[config.mk]
export PLATFORM = asap7
export DESIGN_NAME = hazard_ctrl
export DESIGN_NICKNAME = d
export VERILOG_FILES = /design/src/rtl/hazard_pkg.sv /design/src/rtl/hazard_mdu_fsm.sv /design/src/rtl/hazard_ctrl.sv
export SDC_FILE = /design/constraint.sdc
export NUM_CORES = 1
export LEC_CHECK = 0
export BUFFER_PORTS_ARGS = -buffer_cell BUFx4_ASAP7_75t_R
export CAP_MARGIN = 15
export CORE_UTILIZATION = 33
export CORNER = TC
export CTS_CLUSTER_SIZE = 25
export DETAILED_ROUTE_END_ITERATION = 8
export GPL_TIMING_DRIVEN = 0
export SETUP_SLACK_MARGIN = 10.0
export SYNTH_ARGS = -nofsm -noshare
export SYNTH_HDL_FRONTEND = slang
export SYNTH_HIERARCHICAL = 1
export SYNTH_MINIMUM_KEEP_SIZE = 0
export SYNTH_SLANG_ARGS = --single-unit
export TNS_END_PERCENT = 30
[constraint.sdc]
# times in ps, capacitances in fF
create_clock -name clk -period 380 [get_ports clk]
set_clock_uncertainty 5 [all_clocks]
set_input_delay 95 -clock clk [delete_from_list [all_inputs] [get_ports clk]]
set_output_delay 95 -clock clk [all_outputs]
set_load 1 [all_outputs]
[src/rtl/hazard_pkg.sv]
// rtl/hazard_pkg.sv - shared encodings for the pipeline hazard controller.
package hazard_pkg;

   localparam logic [1:0] FWD_RF  = 2'b00;
   localparam logic [1:0] FWD_WB  = 2'b01;
   localparam logic [1:0] FWD_MEM = 2'b10;

   typedef enum logic {
      MDU_IDLE = 1'b0,
      MDU_BUSY = 1'b1
   } mdu_state_e;

   typedef struct packed {
      logic valid;
      logic regwr;
      logic memrd;
      logic mduop;
   } ex_flags_t;

   localparam ex_flags_t EX_BUBBLE = '0;

endpackage

[src/rtl/hazard_mdu_fsm.sv]
// rtl/hazard_mdu_fsm.sv - mult/div occupancy tracker and interlock request.
module hazard_mdu_fsm
   import hazard_pkg::*;
#(
   parameter int MDU_LAT = 32
) (
   input  logic clk,
   input  logic rst,
   input  logic ex_mduop,
   input  logic id_mdu_use,
   output logic mdu_busy,
   output logic mdu_stall
);

   localparam int CNT_W = $clog2(MDU_LAT);

   mdu_state_e       state_q, state_d;
   logic [CNT_W-1:0] cnt_q, cnt_d;

   always_ff @(posedge clk or negedge rst) begin
      if (!rst) begin
         state_q <= MDU_IDLE;
         cnt_q   <= '0;
      end else begin
         state_q <= state_d;
         cnt_q   <= cnt_d;
      end
   end

   // Busy spans MDU_LAT cycles: count runs MDU_LAT-1 down to 0 inclusive.
   always_comb begin
      state_d = state_q;
      cnt_d   = cnt_q;
      case (state_q)
         MDU_IDLE: begin
            if (ex_mduop) begin
               state_d = MDU_BUSY;
               cnt_d   = CNT_W'(MDU_LAT - 1);
            end
         end
         MDU_BUSY: begin
            if (cnt_q == '0) state_d = MDU_IDLE;
            else             cnt_d   = cnt_q - 1'b1;
         end
         default: state_d = MDU_IDLE;
      endcase
   end

   assign mdu_busy  = (state_q == MDU_BUSY);
   assign mdu_stall = id_mdu_use & (mdu_busy | ex_mduop);

endmodule

[src/rtl/hazard_ctrl.sv]
// rtl/hazard_ctrl.sv - forwarding selects, load-use/MDU interlocks and branch flushes
// for the 5-stage core, driven from private EX/MEM/WB shadow registers.
module hazard_ctrl
   import hazard_pkg::*;
#(
   parameter int MDU_LAT = 32,
   parameter int REG_AW  = 5
) (
   input  logic              clk,
   input  logic              rst,
   input  logic              Valid_D,
   input  logic [REG_AW-1:0] Rs_D,
   input  logic [REG_AW-1:0] Rt_D,
   input  logic              UsesRt_D,
   input  logic [REG_AW-1:0] Dst_D,
   input  logic              RegWrite_D,
   input  logic              MemRead_D,
   input  logic              MduOp_D,
   input  logic              MduUse_D,
   input  logic              BranchTaken_E,
   output logic [1:0]        FA,
   output logic [1:0]        FB,
   output logic              Stall_F,
   output logic              Stall_D,
   output logic              Flush_D,
   output logic              Flush_E,
   output logic              MduBusy
);

   ex_flags_t         e_flg_q, e_flg_d;
   logic [REG_AW-1:0] e_rs_q, e_rs_d, e_rt_q, e_rt_d, e_dst_q, e_dst_d;
   logic              m_valid_q, m_valid_d, m_regwr_q, m_regwr_d;
   logic [REG_AW-1:0] m_dst_q, m_dst_d;
   logic              w_valid_q, w_valid_d, w_regwr_q, w_regwr_d;
   logic [REG_AW-1:0] w_dst_q, w_dst_d;
   logic              load_use, mdu_stall, stall_req;

   function automatic logic [1:0] fwd_sel(input logic [REG_AW-1:0] src,
                                          input logic mv, input logic mr, input logic [REG_AW-1:0] md,
                                          input logic wv, input logic wr, input logic [REG_AW-1:0] wd);
      if (mv && mr && md != '0 && md == src)      return FWD_MEM;
      else if (wv && wr && wd != '0 && wd == src) return FWD_WB;
      else                                        return FWD_RF;
   endfunction

   hazard_mdu_fsm #(.MDU_LAT(MDU_LAT)) u_mdu (
      .clk        (clk),
      .rst        (rst),
      .ex_mduop   (e_flg_q.mduop),
      .id_mdu_use (MduUse_D & Valid_D),
      .mdu_busy   (MduBusy),
      .mdu_stall  (mdu_stall)
   );

   always_comb begin
      FA = fwd_sel(e_rs_q, m_valid_q, m_regwr_q, m_dst_q, w_valid_q, w_regwr_q, w_dst_q);
      FB = fwd_sel(e_rt_q, m_valid_q, m_regwr_q, m_dst_q, w_valid_q, w_regwr_q, w_dst_q);
      load_use = e_flg_q.valid & e_flg_q.memrd & (e_dst_q != '0) & Valid_D &
                 ((e_dst_q == Rs_D) | (UsesRt_D & (e_dst_q == Rt_D)));
      stall_req = load_use | mdu_stall;
      // A taken branch kills the stalled instruction anyway, so it wins over any hold.
      Stall_F = stall_req & ~BranchTaken_E;
      Stall_D = stall_req & ~BranchTaken_E;
      Flush_D = BranchTaken_E;
      Flush_E = stall_req | BranchTaken_E;
   end

   always_comb begin
      e_flg_d = EX_BUBBLE;
      e_rs_d  = '0;
      e_rt_d  = '0;
      e_dst_d = '0;
      if (!Flush_E) begin
         e_flg_d.valid = Valid_D;
         e_flg_d.regwr = RegWrite_D;
         e_flg_d.memrd = MemRead_D;
         e_flg_d.mduop = MduOp_D & Valid_D;
         e_rs_d        = Rs_D;
         e_rt_d        = Rt_D;
         e_dst_d       = Dst_D;
      end
      m_valid_d = e_flg_q.valid;
      m_regwr_d = e_flg_q.regwr;
      m_dst_d   = e_dst_q;
      w_valid_d = m_valid_q;
      w_regwr_d = m_regwr_q;
      w_dst_d   = m_dst_q;
   end

   always_ff @(posedge clk or negedge rst) begin
      if (!rst) begin
         e_flg_q   <= EX_BUBBLE;
         e_rs_q    <= '0;
         e_rt_q    <= '0;
         e_dst_q   <= '0;
         m_valid_q <= 1'b0;
         m_regwr_q <= 1'b0;
         m_dst_q   <= '0;
         w_valid_q <= 1'b0;
         w_regwr_q <= 1'b0;
         w_dst_q   <= '0;
      end else begin
         e_flg_q   <= e_flg_d;
         e_rs_q    <= e_rs_d;
         e_rt_q    <= e_rt_d;
         e_dst_q   <= e_dst_d;
         m_valid_q <= m_valid_d;
         m_regwr_q <= m_regwr_d;
         m_dst_q   <= m_dst_d;
         w_valid_q <= w_valid_d;
         w_regwr_q <= w_regwr_d;
         w_dst_q   <= w_dst_d;
      end
   end

endmodule

* After elaboration in Yosys (flattened, before gate mapping) *
Cells that the tools add are included.

operators by class
  bitwise operators = 15
  multipliers = 0
  mux-type cells = 14
  add/subtract/negate cells = 1
  divide/modulo/power cells = 0
  equal/unequal tests = 8
  shifts and indexed selects = 0
  $lt $le $gt $ge = 0
  reductions and logical operators = 13

operators with widths
  operator               count
  $eq A5 B5 Y1           6
  $mux W5                5
  $reduce_bool A5 Y1     3
  $pmux W5 S2            1
  $and A1 B1 Y1          9
  $logic_and A1 B1 Y1    8
  $logic_not A5 Y1       1
  $sub A5 B1 Y5 const B  1
  $mux W1                4
  $mux W2                2
  $mux W4                1
  $ne A2 B2 Y1 const B   2
  $or A1 B1 Y1           4
  $not A1 Y1             2
  $pmux W1 S2            1
  $reduce_and A2 Y1      1

word-level totals
  word-level logic and storage cells = 66
  bits in registers = 39
  output and inout port bits = 9
  bits in latches = 0
  memory bits (read-only) = 0
  RAM bits = 0
  memories = 0

* Longest topological paths before layout *
Gate-level depths: netlist of run 1.

  depth after elaboration = 7
  depth in mapped cells = 6
  gate-level depth less buffers = 4

* Modules after synthesis *
The synthesis of run 1 kept the hierarchy.

modules (own cells, without submodules)
  module          times used  area an instance (um^2)  seq. area each (um^2)  cells each
  hazard_ctrl     1           23.999                   12.510                 135
  hazard_mdu_fsm  1           4.972                    2.274                  34

* Worst setup path after synthesis of run 1 *
Ideal clock, no wire load.

  kind = input to output
  from = input Rs_D[1]
  to = output Stall_F
  arrival time = 245.2 ps
  stages = 6
  setup slack = 34.8 ps
  data required time = 280.0 ps
  path through = XOR2x2 -> AND5x2 -> AOI21x1 -> BUFx6f -> OAI22x1 -> BUFx2

on the way
  word-level cells in the longest chain between the ends = 5

RTL lines
  item             line               RTL
  start, declared  hazard_ctrl.sv:12  input logic [REG_AW-1:0] Rs_D,
  $eq A5 B5 Y1     hazard_ctrl.sv:59  ((e_dst_q == Rs_D) | (UsesRt_D & (e_dst_q == Rt_D)));
  $or A1 B1 Y1     hazard_ctrl.sv:59
  $and A1 B1 Y1    hazard_ctrl.sv:58  load_use = e_flg_q.valid & e_flg_q.memrd & (e_dst_q != '0) & Valid_D &
  $or A1 B1 Y1     hazard_ctrl.sv:60  stall_req = load_use | mdu_stall;
  $and A1 B1 Y1    -
  end, declared    hazard_ctrl.sv:23  output logic Stall_F,

No other way between the ends.

* Worst setup path after layout of run 1 *
  from = register e_dst_q[1]
  to = output Flush_E

on the way
  word-level cells in the longest chain between the ends = 6
  elaborated cells between the ends (all ways) = 10
  those cells by class = eq/ne (2); bitwise (7); reduce/logical (1)

RTL lines
  item                                                line                                  RTL
  start, declared                                     hazard_ctrl.sv:31                     logic [REG_AW-1:0] e_rs_q, e_rs_d, e_rt_q, e_rt_d, e_dst_q, e_dst_d;
  start signal, assigned                              hazard_ctrl.sv:106                    e_dst_q <= e_dst_d;
  $eq A5 B5 Y1 or $reduce_bool A5 Y1 (tied branches)  hazard_ctrl.sv:59, hazard_ctrl.sv:58
  $and A1 B1 Y1 (on tied branches)                    hazard_ctrl.sv:59, hazard_ctrl.sv:58
  $or A1 B1 Y1 or $and A1 B1 Y1 (tied branches)       hazard_ctrl.sv:59, hazard_ctrl.sv:58
  $and A1 B1 Y1 (*)                                   hazard_ctrl.sv:58
  $or A1 B1 Y1 (*)                                    hazard_ctrl.sv:60
  $or A1 B1 Y1 (*)                                    hazard_ctrl.sv:65                     Flush_E = stall_req | BranchTaken_E;
  end, declared                                       hazard_ctrl.sv:26                     output logic Flush_E,

Every way passes the cells marked *; elsewhere a longest branch is shown, timed or not.

==> run_results.csv, run 1 <==
group,metric,value,unit
drt,drtIter0Drc,14,
drt,ant_nets,0,
timing,timing.final.hold_violations,0,
finish,antenna_cells,0,
clock_tree,cts_tree,"built",
clock_tree,cts-root-buf,"BUFx2",
timing,setup_slack,-21.4,ps
place,hpwl,379,um
synthesis,ys_seq_elements,39,
timing,rsz0062_at_grt,"yes",
finish,drive_above_1_share,47.6,%
drt,wl_m4,37,um
clock_tree,path_clk_slew,36,ps
setup_path,worst-endpoint-arrival,301,ps
setup_path,path_max_fanout,4,
clock_tree,postCtsHoldBufs,0,
die,rows,34,
die,die-area,129,um^2
outcome,status,"finished, violations left",
timing,max-slew-margin-rel,68.2,%
synthesis,ys_async_sr_fraction,100,%
synthesis,syn_area_per_cell,0.171,um^2
finish,instances_no_fill,320,
die,die_w,11.4,um
timing,drv_slew,0,
synthesis,ys_types,30,
drt,wl_per_cell,1.52,um
drt,vias,1757,
clock_tree,numCtsBuffers,5,
grt,grt_pass1_vias,1714,
drt,firstDrtPassIters,2,
place,dp.cells,306,
setup_path,crit_required,280,ps
setup_path,slowest_delay,79,ps
die,boundaryPins,33,
synthesis,ys_top_cells_by_count,"DFFASRHQNx1, INVx1, OA211x2, XNOR2x2, XOR2x2",
clock_tree,cts.sinks,39,
setup_path,critPathTopFamily,"flip-flops",
finish,area_growth,29.2,%
timing,fmax,2.49,GHz
drt,routed_wl,485,um
pwr,worst_ir_drop_vdd,2.12,mV
die,core,85.8,um^2
finish,regArea,14.8,um^2
worst_hold_path,hp-class,"reg -> reg",
clock_tree,insertion_delay,53,ps
setup_path,crit_path_end_kind,"primary output",
synthesis,netlist.area_leader.share,51.0,%
drt,viasPerCell,5.49,
grt,grt_max_degree,40,
drt,drcViolationCount,0,
timing,finalSetupViolCount,3,
timing,hold_ws,39.2,ps
grt,grt_pass1_wl,793,um
pwr,p_per_area,8530,nW/um^2
synthesis,synth_area_leaders,"DFFASRHQNx1, XNOR2x2, OA211x2",
place,place.gp.congestion,0.499,
drt,m3_length,251,um
pwr,leakagePower,0.0253,uW
synthesis,synth_top_cell_by_area,"DFFASRHQNx1",
synthesis,ys.flop_type,"DFFASRHQNx1",
grt,grtUsageTotal,5.01,%
die,dieHeight,11.4,um
job,drv_cap,0,
synthesis,yosys_warnings,33,
synthesis,ys_seq_area_share,51.0,%
finish,multi_input_area,12.0,um^2
finish,nets,275,
timing,min_period,401,ps
setup_path,crit_type,"reg -> out",
pwr,p_total,319,uW
place,portBuffers,32,
timing,worstMarginPinSlew,102,ps
grt,overflow,0,
finish,fillCellCount,436,
clock_tree,cts_buffer_depth,2,
clock_tree,htree_levels,2,
outcome,failed_checks,"negative setup slack",
setup_path,crit_buf_inv,3,
drt,wirelength_m2,176,um
timing,fin_crit_sh,106,%
setup_path,cp_slowest_cell,"DFFASRHQNx1",
die,start_util,33.8,%
synthesis,syn_area,29.0,um^2
setup_path,start_kind,"flip-flop",
synthesis,synth_cells,169,
synthesis,yosysMostFrequentCell,"DFFASRHQNx1",
setup_path,path_cells,"XOR2x2, AND5x2, AOI21x1, BUFx6f, BUFx3, OAI21x1, BUFx4f",
==> worst reg2reg max path, delay by kind of cell, from the launching register on <==
| family | cells | stage delay (ps) |
|---|---|---|
| DFF | 1 | 79 |
| AOI/OAI and AO/OA | 2 | 47 |
| buffers and inverters | 3 | 63 |
| xor gates and xnor gates | 1 | 42 |
| and+or+nand+nor | 1 | 42 |
==> stage by stage <==
| stage | utilization [%] | worst slack, ps | setup TNS (ps) | instance area [um^2] |
|---|---|---|---|---|
| global placement | 41.8 | -19.2 | -22.9 | 35.8 |
| detailed placement | 41.8 | -19.7 | -23.7 | 35.8 |
| global route | 43.7 | -34.9 | -95.8 | 37.4 |
| CTS | 43.6 | -24.6 | -65.3 | 37.4 |
| finish | 43.7 | -21.4 | -55.9 | 37.4 |
| floorplan | - | 34.8 | 0 | 30.6 |
==> routing by layer <==
metal / vias to the layer above / global-route usage (%) / part of all wire, %
M3: 67 / 10.3 / 52
M7: - / 0 / 0
M4: 19 / 2.27 / 7.6
M1: 693 / - / -
M6: 0 / 0 / 0
M2: 978 / 10.1 / 36
M5: 0 / 1.82 / 3.7
==> final timing paths <==
kind | from | end | slack, ps | depth (start not counted)
worst max-delay path | e_dst_q[1] | Flush_E | -21 | 7
worst min register to register | m_regwr_d | m_regwr_q | 39 | 1
worst max register to register | e_dst_q[1] | e_rs_q[3] | 98 | 7
worst min-delay path | m_regwr_d | m_regwr_q | 39 | 1
max in group asynchronous | rst | e_rt_q[1] | 292 | 1
min in group asynchronous | rst | w_valid_q | 46 | 1
==> state kept, by name (all words and copies together), names as in the netlist <==
| register | cells |
|---|---|
| m_regwr_d | 1 |
| e_rs_q | 5 |
| m_dst_q | 5 |
| w_valid_q | 1 |
| w_dst_q | 5 |
| u_mdu/cnt_q | 5 |
| m_regwr_q | 1 |
| e_dst_q | 5 |
| e_rt_q | 5 |
| w_regwr_q | 1 |
| m_valid_d | 1 |
| e_flg_q | 2 |
| u_mdu/mdu_busy | 1 |
| m_valid_q | 1 |
==> final cells by class <==
cell class,instances,share of cell area (%)
tap,68,5.30
multi-input combinational,94,32.1
timing repair buffer,38,10.4
tie,39,4.56
inverter,24,2.96
buffer,10,2.61
sequential,39,39.5
clock buffer,8,2.61
==> repair_timing <==
action,CTS,global route
setup buffers,6,0
pin swaps,11,5
hold endpoints to repair,0,0
setup endpoints to repair,4,6
resized for setup,5,1
==> placed cells by master, fill, tap and decap left out, types with 3 or more instances in the layout <==
cell,Yosys,final
NAND2x1,6,6
BUFx10,0,3
INVx1,23,23
XNOR2x2,15,15
OA211x2,20,20
NOR2x1,3,3
BUFx4f,0,3
AND5x1,6,6
XOR2x2,14,14
AND2x2,3,3
BUFx4,0,28
OAI21x1,3,3
BUFx6f,3,4
BUFx3,1,8
BUFx2,6,10
TIEHIx1,2,39
DFFASRHQNx1,39,39
OA21x2,3,3
AOI21x1,4,4
==> kinds of logic after synthesis <==
kind of cell	synth area share, %
flops	51.0
compound gates	14.9
buf+inv	7.15
xor+xnor	16.1
simple gates	10.5
other cells	0.302
==> power by group <==
group	internal [uW]	switching [uW]
clock network	46.3	38.2
registers	112	16.5
logic	62.3	43.7
total	221	98.5
No activity file was read; power rests on OpenSTA's default activity.
==> run 2, diff against run 1 <==
- ABC_AREA: not set -> 1
- TNS_END_PERCENT: 30 -> not set
==> run 2 against run 1 <==
The flow still finishes with violations (negative setup slack). Die area rose by 8.1%. First-iteration DRC count rose by 86%. Utilization fell by 1.3 points. Combinational power rose by 22%. Synthesized area rose by 9.9%. Worst hold slack improved by 0.45 ps. Critical path type unchanged.
==> run_results.csv, run 2 <==
group,metric,value,unit
outcome,status,"finished, violations left",
outcome,failed_checks,"negative setup slack",
die,dieHeight,11.8,um
synthesis,ys.flop_type,"DFFASRHQNx1",
synthesis,synth_area_leaders,"DFFASRHQNx1, XOR2x2, NOR2x2",
timing,fin_crit_sh,102,%
clock_tree,htree_levels,2,
setup_path,slowest_delay,80,ps
pwr,power_frac_comb,40.3,%
pwr,p_per_area,7930,nW/um^2
timing,worstMarginPinSlew,112,ps
clock_tree,numCtsBuffers,5,
synthesis,ys_async_sr_fraction,100,%
pwr,sequentialPowerShare,41.7,%
drt,viasPerCell,4.70,
synthesis,ys_top_cells_by_count,"DFFASRHQNx1, INVx1, XOR2x2, NOR2x2, NAND2x1",
timing,drv_slew,0,
finish,drive_above_1_share,42.8,%
finish,fillCellCount,469,
clock_tree,cts-root-buf,"BUFx2",
place,place.gp.congestion,0.508,
timing,setup_slack,-5.90,ps
setup_path,path_cells,"XOR2x2, NAND2x1, NOR3x1, OAI21x1, AOI21x1, BUFx3, BUFx6f",
grt,grtUsageTotal,4.36,%
finish,final_cell_mix,"DFFASRHQNx1, TIEHIx1, INVx1",
grt,m2_usage,8.30,%
drt,firstDrtPassIters,4,
timing,min_period,386,ps
setup_path,crit_buf_inv,2,
synthesis,synth_cells,196,
timing,max-slew-margin-rel,64.8,%
clock_tree,cts.sinks,39,
setup_path,critPathTopFamily,"flip-flops",
pwr,worst_ir_drop_vdd,2.35,mV
synthesis,synth_top_cell_by_area,"DFFASRHQNx1",
die,die_w,11.8,um
timing,tns,-5.90,ps
die,die-area,140,um^2
setup_path,crit_required,280,ps
grt,grt_max_degree,40,
grt,grt_pass1_wl,764,um
setup_path,crit_type,"reg -> out",
die,start_util,33.5,%
grt,grt_use_m3,9.60,%
setup_path,worst-endpoint-arrival,286,ps
setup_path,crit_path_end_kind,"primary output",
finish,instances_no_fill,355,
finish,multi_input_area,14.4,um^2
finish,regArea,14.8,um^2
drt,vias,1669,
grt,grt_pass1_vias,1722,
clock_tree,insertion_delay,53,ps
place,dp.cells,337,
pwr,leakagePower,0.0257,uW
synthesis,syn_area,31.8,um^2
synthesis,netlist.area_leader.share,46.4,%
clock_tree,cts_buffer_depth,2,
die,core,95.0,um^2
setup_path,path_max_fanout,4,
setup_path,start_kind,"flip-flop",
finish,antenna_cells,0,
worst_hold_path,hp-class,"in -> async",
drt,ant_nets,0,
pwr,p_switching,129,uW
grt,overflow,0,
timing,fmax,2.59,GHz
timing,finalSetupViolCount,1,
clock_tree,cts_tree,"built",
place,hpwl,377,um
drt,drcViolationCount,0,
clock_tree,path_clk_slew,35,ps
synthesis,syn_area_per_cell,0.162,um^2
drt,drtIter0Drc,26,
finish,nets,306,
pwr,p_clk_share,18.0,%
finish,area_growth,26.5,%
die,rows,36,
job,drv_cap,0,
synthesis,ys_types,27,
setup_path,cp_slowest_cell,"DFFASRHQNx1",
place,portBuffers,32,
die,boundaryPins,33,
drt,routed_wl,444,um
grt,grtUsagem4,1.54,%
pwr,p_int,190,uW
timing,timing.final.hold_violations,0,
synthesis,yosysMostFrequentCell,"DFFASRHQNx1",
pwr,swShare,40.4,%
timing,rsz0062_at_grt,"yes",
synthesis,yosys_warnings,33,
synthesis,ys_seq_area_share,46.4,%
drt,wl_per_cell,1.25,um
synthesis,ys_seq_elements,39,
place,dp_slack,-9.39,ps
grt,grt.busiest_layer,"M3",
## run 2: cell types whose count changed in the layout (fill, tap and decap cells not counted), moves of 6 or more
cell     change
AND5x1       -6
NOR2x2      +20
NAND2x1      +7
XNOR2x2     -12
XOR2x2      +13
INVx1       +15
OA211x2     -20
## run 2: cell type report
cell class | instances | share of cell area (%)
sequential | 39 | 36.7
multi-input combinational | 109 | 35.7
timing repair buffer | 43 | 10.8
tap | 72 | 5.22
inverter | 42 | 4.78
tie | 39 | 4.24
clock buffer | 6 | 1.09
buffer | 3 | 1.05
clock inverter | 2 | 0.362
## run 2: power by group through the flow
| stage | clock network (uW) | registers (uW) | logic, uW |
|---|---|---|---|
| after floorplan | 0 | 135 | 105 |
| after global placement | 0 | 137 | 125 |
| after detailed placement | 0 | 137 | 127 |
| after CTS | 59.3 | 134 | 130 |
| after global routing | 62.3 | 135 | 136 |
| final | 57.5 | 133 | 129 |
## run 2: path summary, 6_finish.rpt
| check | startpoint | to | slack, ps | cells after the start |
|---|---|---|---|---|
| max | e_dst_q[0] | Stall_F | -6 | 7 |
| max in group asynchronous | rst | m_valid_q | 289 | 1 |
| max reg2reg | e_dst_q[0] | e_rt_q[3] | 95 | 7 |
| min reg2reg | m_regwr_d | m_regwr_q | 40 | 1 |
| min | rst | u_mdu/cnt_q[1] | 40 | 1 |
| min in group clk | m_regwr_d | m_regwr_q | 40 | 1 |
## run 2: layer usage
metal  vias up  wire length, um
M3          55              236
M5           0               18
M2         882              160
M1         711                -
M7           -                0
M6           0                0
M4          21               28
## run 2: cell families (layout without fill, tap and decap cells)
group / after synthesis / after routing / share of synthesized area, %
other cells: 2 / 39 / 0.275
buf+inv: 46 / 96 / 8.15
compound gates: 17 / 17 / 6.46
simple gates: 62 / 62 / 23.5
flops: 39 / 39 / 46.4
xor+xnor: 30 / 30 / 15.1
## run 2: timing repair
action | in CTS | in global routing
gates resized for setup | 8 | 1
pin swaps | 17 | 16
endpoints found under the setup margin | 4 | 7
setup buffers | 6 | 5
hold buffers | 0 | 0
## run 2: metrics by stage
step                      area [um^2]  total power, uW  hold slack (ps)  utilization (%)
final                            40.3              319             39.7             42.4
after global routing             40.3              333             38.2             42.4
after detailed placement         38.8              263             42.3             40.9
after floorplan                  33.4              240             41.6                -
after global placement           38.8              262             42.0             40.9
after CTS                        40.1              323             40.3             42.2
==> run 3, diff against run 2 <==
- SYNTH_HIERARCHICAL: 1 -> not set
- SYNTH_MINIMUM_KEEP_SIZE: 0 -> not set
==> run 3 against run 2 <==
The run now ends clean. Clock power grew 27%. Die area shrank 6.4%. Synthesized area shrank 7.7%. Global-route usage shrank 0.085 points. Utilization grew 1.7 points. Synthesized cell count shrank 8.2%. Sequential power is essentially flat. Count of clock-buffer cells in the layout grew 1. Power shrank 4.7%. Register-to-register slack gained 8 ps. Final area shrank 5.6%.
==> run_results.csv, run 3 <==
group,metric,value,unit
drt,drcViolationCount,0,
worst_hold_path,hp-class,"reg -> reg",
drt,viasPerCell,4.84,
synthesis,synth_top_cell_by_area,"DFFASRHQNx1",
setup_path,crit_buf_inv,2,
synthesis,netlist.area_leader.share,50.3,%
job,drv_cap,0,
synthesis,syn_area_per_cell,0.163,um^2
timing,fmax,2.64,GHz
place,hpwl,343,um
setup_path,crit_path_end_kind,"primary output",
finish,final_cell_mix,"DFFASRHQNx1, TIEHIx1, INVx1",
pwr,p_per_area,8000,nW/um^2
setup_path,r2r_end,"e_rs_q[2]",
synthesis,synth_cells,180,
setup_path,crit_type,"reg -> out",
synthesis,ys_types,24,
setup_path,crit_required,280,ps
clock_tree,htree_levels,2,
clock_tree,cts-root-buf,"BUFx2",
drt,drtIter0Drc,20,
drt,vias,1621,
timing,drv_slew,0,
finish,antenna_cells,0,
setup_path,cp_num_cells,7,
place,dp.cells,318,
die,dieHeight,11.4,um
timing,fin_crit_sh,99.6,%
drt,wl_per_cell,1.25,um
synthesis,yosysMostFrequentCell,"DFFASRHQNx1",
timing,rsz0062_at_grt,"yes",
outcome,status,"completed",
setup_path,cp_slowest_cell,"DFFASRHQNx1",
die,die-area,131,um^2
clock_tree,numCtsBuffers,5,
synthesis,synth_area_leaders,"DFFASRHQNx1, XOR2x2, INVx1",
synthesis,yosys_warnings,1,
finish,drive_above_1_share,37.8,%
finish,fin_util,44.1,%
synthesis,ys.flop_type,"DFFASRHQNx1",
finish,nets,290,
pwr,worst_ir_drop_vdd,1.75,mV
setup_path,rr_worst_depth,8,
timing,hold_ws,37.5,ps
worst_hold_path,hold_depth,1,
clock_tree,cts_tree,"built",
synthesis,ys_async_sr_fraction,100,%
grt,grtUsageTotal,4.27,%
worst_hold_path,holdPathEnd,"m_regwr_q",
place,place.gp.congestion,0.550,
grt,grt_max_degree,40,
setup_path,rr_startpoint,"e_dst_q[1]",
clock_tree,path_clk_slew,34,ps
timing,min_period,378,ps
finish,area_growth,29.4,%
die,start_util,34.0,%
setup_path,path_max_fanout,4,
timing,max-slew-margin-rel,70.9,%
timing,finalSetupViolCount,0,
drt,routed_wl,418,um
drt,firstDrtPassIters,2,
clock_tree,cts.sinks,39,
synthesis,ys_seq_elements,39,
clock_tree,cts_buffer_depth,2,
die,boundaryPins,33,
finish,fin_area,38.0,um^2
grt,overflow,0,
synthesis,ys_top_cells_by_count,"DFFASRHQNx1, INVx1, XOR2x2, NOR2x1, NOR2x2",
pwr,leakagePower,0.0245,uW
synthesis,syn_area,29.4,um^2
place,dpl_cell_area,36.3,um^2
timing,timing.final.hold_violations,0,
timing,setup_slack,1.68,ps
setup_path,start_kind,"flip-flop",
setup_path,ff2ff_setup_slack,103,ps
drt,ant_nets,0,
timing,worstMarginPinSlew,93.2,ps
setup_path,worst-endpoint-arrival,278,ps
place,portBuffers,32,
setup_path,path_cells,"XOR2x2, NAND2x1, NOR3x1, OAI21x1, NAND3x2, BUFx12f, BUFx6f",
setup_path,critPathTopFamily,"flip-flops",
clock_tree,insertion_delay,53,ps
die,die_w,11.4,um
place,dp_slack,-9.13,ps
grt,grt_pass1_wl,726,um
setup_path,slowest_delay,79,ps
die,rows,34,
synthesis,ys_seq_area_share,50.3,%
die,core,86.3,um^2
worst_hold_path,hp-start,"m_regwr_d",
finish,instances_no_fill,335,
grt,grt_pass1_vias,1626,
-- run 3: cell types whose count changed after synthesis, sizes merged, moves of 2 or more --
| cell | change |
|---|---|
| AND2 | -2 |
| AND3 | +4 |
| AO21 | +3 |
| INV | -4 |
| NAND2 | -9 |
| NOR3 | -2 |
| OAI21 | -4 |
| XNOR2 | -2 |
| XOR2 | +2 |
-- run 3: logic make-up after synthesis --
kind of cell / Yosys count / synth area share [%]
AO/OA/AOI/OAI: 14 / 5.16
XOR/XNOR: 30 / 16.4
buffers and inverters: 42 / 7.99
flip-flops: 39 / 50.3
other: 1 / 0.149
AND/OR/NAND/NOR: 54 / 20.0
-- run 3: area by class of cell --
cell class                      count  area (um^2)
Timing Repair Buffer               41         4.17
Sequential cell                    39         14.8
Buffer                              4        0.685
Tie cell                           39         1.71
Fill cell                         436         48.2
Multi-Input combinational cell     98         12.2
Inverter                           38         1.68
Tap cell                           68         1.98
Clock buffer                        7        0.744
Clock inverter                      1       0.0729
-- run 3: worst max path at each step --
stage / slack [ps] / endpoint / start
finish: 2 / Flush_E / e_dst_q[3]
global route: -11 / Flush_E / e_dst_q[3]
CTS: -8 / Stall_F / e_dst_q[3]
detailed placement: -9 / Flush_E / Valid_D
global placement: -8 / Flush_E / Valid_D
floorplan: 51 / Flush_E / Valid_D
-- run 3: timing repair --
item / in CTS / in global routing
pin swaps: 12 / 16
setup buffers: 9 / 0
setup endpoints to repair: 5 / 5
hold buffers: 0 / 0
resized for setup: 6 / 1
-- run 3: worst register-to-register path: cells and delay by family, from the launching register on --
kind	cells	stage delay, ps
buffers and inverters	2	51
and+or+nand+nor	4	69
AOI/OAI and AO/OA	1	28
xor gates and xnor gates	1	34
DFF	1	75
-- run 3: per-stage QoR --
| stage | total power, uW | setup TNS [ps] |
|---|---|---|
| floorplan | 209 | 0 |
| global placement | 230 | -8.05 |
| detailed placement | 231 | -9.13 |
| CTS | 306 | -12.4 |
| global route | 316 | -24.8 |
| finish | 304 | 0 |
-- run 3: routing by layer --
metal | GRT usage, % | wire length [um] | up-vias
M2 | 9.05 | 158 | 877
M1 | - | - | 668
M5 | 1.83 | 17 | 0
M3 | 8.25 | 209 | 59
M4 | 1.92 | 34 | 17
M6 | 0 | 0 | 0
M7 | 0 | 0 | -
-- run 3: where the power goes --
| group | switching [uW] | total (uW) | internal (uW) |
|---|---|---|---|
| registers | 19.0 | 131 | 112 |
| clock network | 38.7 | 73.0 | 34.3 |
| logic | 45.6 | 100 | 54.5 |
